File: config.mk
export PLATFORM = asap7
export DESIGN_NAME = decode_stage
export DESIGN_NICKNAME = d
export VERILOG_FILES = /design/src/rtl/decode_stage.sv
export SDC_FILE = /design/constraint.sdc
export NUM_CORES = 2
export LEC_CHECK = 0
export BUFFER_PORTS_ARGS = -buffer_cell BUFx4_ASAP7_75t_R
export CORE_MARGIN = 0.75
export CORE_UTILIZATION = 45
export CORNER = WC
export DETAILED_ROUTE_END_ITERATION = 8
export REMOVE_ABC_BUFFERS = 1
export SYNTH_ARGS = -nofsm -noshare
export SYNTH_HDL_FRONTEND = slang
export SYNTH_SLANG_ARGS = --single-unit
File: constraint.sdc
# times in ps, capacitances in fF
create_clock -name clk -period 3460 [get_ports clk]
set_input_delay 865 -clock clk [delete_from_list [all_inputs] [get_ports clk]]
set_output_delay 865 -clock clk [all_outputs]
set_load 2 [all_outputs]
File: src/rtl/decode_stage.sv
// LEGv8 single-cycle decode stage: main control decode, immediate generation,
// and a 32x64 register file with combinational reads and edge-triggered writeback.
module decode_stage #(
  parameter int unsigned WORD      = 64,
  parameter int unsigned INSTR_LEN = 32,
  parameter int unsigned NUM_REGS  = 32
) (
  input  logic                 clk,
  input  logic                 reset,
  input  logic [INSTR_LEN-1:0] instruction,
  input  logic [WORD-1:0]      write_data,
  output logic [10:0]          opcode,
  output logic [WORD-1:0]      sign_extended_output,
  output logic                 reg2_loc,
  output logic                 uncondbranch,
  output logic                 branch,
  output logic                 mem_read,
  output logic                 mem_to_reg,
  output logic                 mem_write,
  output logic                 alu_src,
  output logic                 reg_write,
  output logic [1:0]           alu_op,
  output logic [WORD-1:0]      read_data1,
  output logic [WORD-1:0]      read_data2
);

  localparam int unsigned IDX_W = $clog2(NUM_REGS);
  localparam logic [IDX_W-1:0] XZR = IDX_W'(NUM_REGS - 1);

  localparam logic [10:0] OP_ADD  = 11'b10001011000;
  localparam logic [10:0] OP_SUB  = 11'b11001011000;
  localparam logic [10:0] OP_AND  = 11'b10001010000;
  localparam logic [10:0] OP_ORR  = 11'b10101010000;
  localparam logic [10:0] OP_LDUR = 11'b11111000010;
  localparam logic [10:0] OP_STUR = 11'b11111000000;
  localparam logic [7:0]  OP_CBZ  = 8'b10110100;
  localparam logic [5:0]  OP_B    = 6'b000101;

  logic [WORD-1:0]  regs_q [NUM_REGS];
  logic [IDX_W-1:0] rn;
  logic [IDX_W-1:0] rm;
  logic [IDX_W-1:0] rd;

  assign opcode = instruction[31:21];
  assign rn     = instruction[9:5];
  assign rd     = instruction[4:0];
  assign rm     = reg2_loc ? instruction[4:0] : instruction[20:16];

  // Main control and immediate selection; unknown opcodes leave everything zero.
  always_comb begin
    reg2_loc             = 1'b0;
    uncondbranch         = 1'b0;
    branch               = 1'b0;
    mem_read             = 1'b0;
    mem_to_reg           = 1'b0;
    mem_write            = 1'b0;
    alu_src              = 1'b0;
    reg_write            = 1'b0;
    alu_op               = 2'b00;
    sign_extended_output = '0;
    if (opcode inside {OP_ADD, OP_SUB, OP_AND, OP_ORR}) begin
      reg_write            = 1'b1;
      alu_op               = 2'b10;
      sign_extended_output = {{(WORD-6){1'b0}}, instruction[15:10]};
    end else if (opcode == OP_LDUR) begin
      mem_read             = 1'b1;
      mem_to_reg           = 1'b1;
      alu_src              = 1'b1;
      reg_write            = 1'b1;
      sign_extended_output = {{(WORD-9){instruction[20]}}, instruction[20:12]};
    end else if (opcode == OP_STUR) begin
      reg2_loc             = 1'b1;
      alu_src              = 1'b1;
      mem_write            = 1'b1;
      sign_extended_output = {{(WORD-9){instruction[20]}}, instruction[20:12]};
    end else if (opcode[10:3] == OP_CBZ) begin
      reg2_loc             = 1'b1;
      branch               = 1'b1;
      alu_op               = 2'b01;
      sign_extended_output = {{(WORD-19){instruction[23]}}, instruction[23:5]};
    end else if (opcode[10:5] == OP_B) begin
      uncondbranch         = 1'b1;
      sign_extended_output = {{(WORD-26){instruction[25]}}, instruction[25:0]};
    end
  end

  // X31 reads as zero regardless of array contents.
  assign read_data1 = (rn == XZR) ? '0 : regs_q[rn];
  assign read_data2 = (rm == XZR) ? '0 : regs_q[rm];

  // Reset reloads the preset register image and overrides any pending write.
  always_ff @(posedge clk) begin
    if (!reset) begin
      for (int unsigned i = 0; i < NUM_REGS; i++) begin
        regs_q[i] <= '0;
      end
      regs_q[19] <= WORD'(32);
      regs_q[20] <= WORD'(48);
      regs_q[21] <= WORD'(64);
      regs_q[22] <= WORD'(16);
    end else if (reg_write && (rd != XZR)) begin
      regs_q[rd] <= write_data;
    end
  end

endmodule

==> metrics.cfg <==
[cells_and_area]
layout_common_cells=2,655 x AND3x1, 2,556 x AO21x1, 2,003 x INVx1
largest_register=regs_q
nets=15726
insertedDiodeCount=0
largest_reg_flops=1984
layout_commonest_cell=AND3x1
reg_top3=regs_q x1984
final_core_util_pct=45.3
syn_to_final_growth_pct=0.342
final_layout_size_suffix_gt1_share_pct=22.8

[drt]
postRouteAntennaNets=0
drc_errors=0
routed_wirelength_mm=73.9
dr.pass1.iters=5
drt-initial-drc-count=5601
drt-vias-per-instance=10.4
vias=171356
wl_per_cell_um=4.49

[clocking]
clock-sinks=1984
postCtsHoldBufs=0
cts_resized=0
cts_tree=done
cts_made_buffers=123
cts_setup_buffers=0
clockBufferDepth=4
clkTransAtPathRegs_ps=21
cts_root_buf=BUFx16f
clock_latency_ps=179
h-tree-depth=3

[sta]
finalSetupViolations=0
fmax_ghz=0.346
period_needed_ps=2889
hold_viol=0
slew_headroom_pct=3.40
finalCritPeriodShare_pct=83.5
skew_ps=0
drv_slew=0
tns_ps=0
tightest_slew_ps=309
rsz0062_at_grt=no

[placement]
portBuffers=310
gp_congestion=0.602
dp_hpwl_mm=41.3

[floorplan]
die_h_um=66.8
die_w_um=66.8
die-area_um2=4460
start_util_pct=45.2
coreArea_um2=4250
io_pins=311
placementRows=241

[power_and_ir_drop]
p_comb_share_pct=16.2
p_leak_nw=24400
power_density_nw_per_um2=678
intPower_mw=0.958
vdd_ir_drop_max_uv=783
switchingPower_mw=0.323
switching_share_pct=24.7
seqPwrFrac_pct=41.4
p_clk_share_pct=42.4

[worst_hold_path]
min_path_type=reg2reg

[synth]
syn_area_per_cell_um2=0.114
syn_area_um2=1920
synth_area_leaders=DFFHQNx1 30%, AND3x1 12%, AO21x1 12%
yosysTopAreaCellShare_pct=30.1
async_flop_share_pct=0
synth.largest_area_cell=DFFHQNx1
synth_ff_type=DFFHQNx1
seq_area_frac_synth_pct=30.1
netlist_instances=16868
synth.distinct_cells=38
synth_warnings=1
ys_ff_latch=1984

[global_route]
grt_pass1_wl_mm=99.4
grt_pass1_vias=138749
track_usage_pct=18.7
grt_max_degree=94
grt_overflow=0

[critical_path]
cp.required_ps=2595
path_max_fanout=93
path_class=in2out
arrival_ps=2024
start_kind=input port
end_kind=primary output

[run_status]
status=completed

[flow_run]
drv_cap=0

==> layout make-up <==
type	count	area [µm²]
fillers	22142	2320
multi-input cells	10795	1090
flip-flops and latches	1984	579
inverters	2012	88.4
repair buffers	712	73.5
clock buffers	203	67.0
well taps	725	21.1
clock inverters	24	2.74
==> cell families (layout without fill, tap and decap cells) <==
| logic type | Yosys count | after routing | share of synthesized area (%) |
|---|---|---|---|
| buffers and inverters | 4089 | 2951 | 12.8 |
| DFF | 1984 | 1984 | 30.1 |
| and+or+nand+nor | 5237 | 5237 | 24.3 |
| AOI/OAI and AO/OA | 5558 | 5558 | 32.7 |
==> critical path, stage by stage <==
cell      delay [ps]
BUFx4             31
INVx1             17
AND5x2            54
AOI21x1           81
BUFx2            124
OR2x2            116
BUFx6f            98
BUFx6f           137
BUFx2            150
AND3x1            66
AOI211x1          18
OR3x1             53
OA33x2            68
BUFx4             47
==> cells in the mapped netlist (190+ instances only) <==
cell and number:
OA31x2 194, OA21x2 531, AND2x2 335, AOI211x1 206
AND4x1 328, OR3x1 591, AO221x1 205, DFFHQNx1 1984
AO21x1 2562, INVx1 2011, OA211x2 1381, BUFx2 1826
NAND2x1 1067, AND3x1 2655, OR4x1 190
==> metrics by stage <==
stage	cells	setup WS (ps)	hold WS [ps]	power, mW	cell area (µm²)
global placement	16228	628	117	0.765	1860
finish	16455	571	119	1.30	1930
global route	16455	575	122	1.32	1930
CTS	16455	617	118	1.30	1930
floorplan	14791	-2670	114	0.723	1760
detailed placement	16228	615	117	0.765	1860
==> path summary, 6_finish.rpt <==
kind	startpoint	to	slack, ps	cells after the start
max	instruction[27]	read_data2[41]	571	14
min	regs_q[8][40]	regs_q[8][40]	119	3
min reg2reg	regs_q[8][40]	regs_q[8][40]	119	3
max reg2reg	regs_q[29][51]	regs_q[29][51]	3249	3
==> routing by layer <==
| layer | GRT usage, % | up-vias | routed length [µm] |
|---|---|---|---|
| M7 | 0.0380 | - | 27 |
| M6 | 0.0342 | 17 | 37 |
| M1 | - | 56739 | - |
| M4 | 6.48 | 1798 | 11900 |
| M5 | 4.83 | 51 | 3070 |
| M3 | 37.4 | 17481 | 34500 |
| M2 | 42.7 | 95270 | 24300 |
==> power groups by stage <==
stage	clock network, mW	logic (mW)	registers [mW]
finish	0.553	0.211	0.540
global route	0.566	0.215	0.540
CTS	0.550	0.207	0.541
detailed placement	0	0.206	0.559
global placement	0	0.206	0.559
floorplan	0	0.165	0.559
Note: power is estimated with default switching activity, not from simulation.
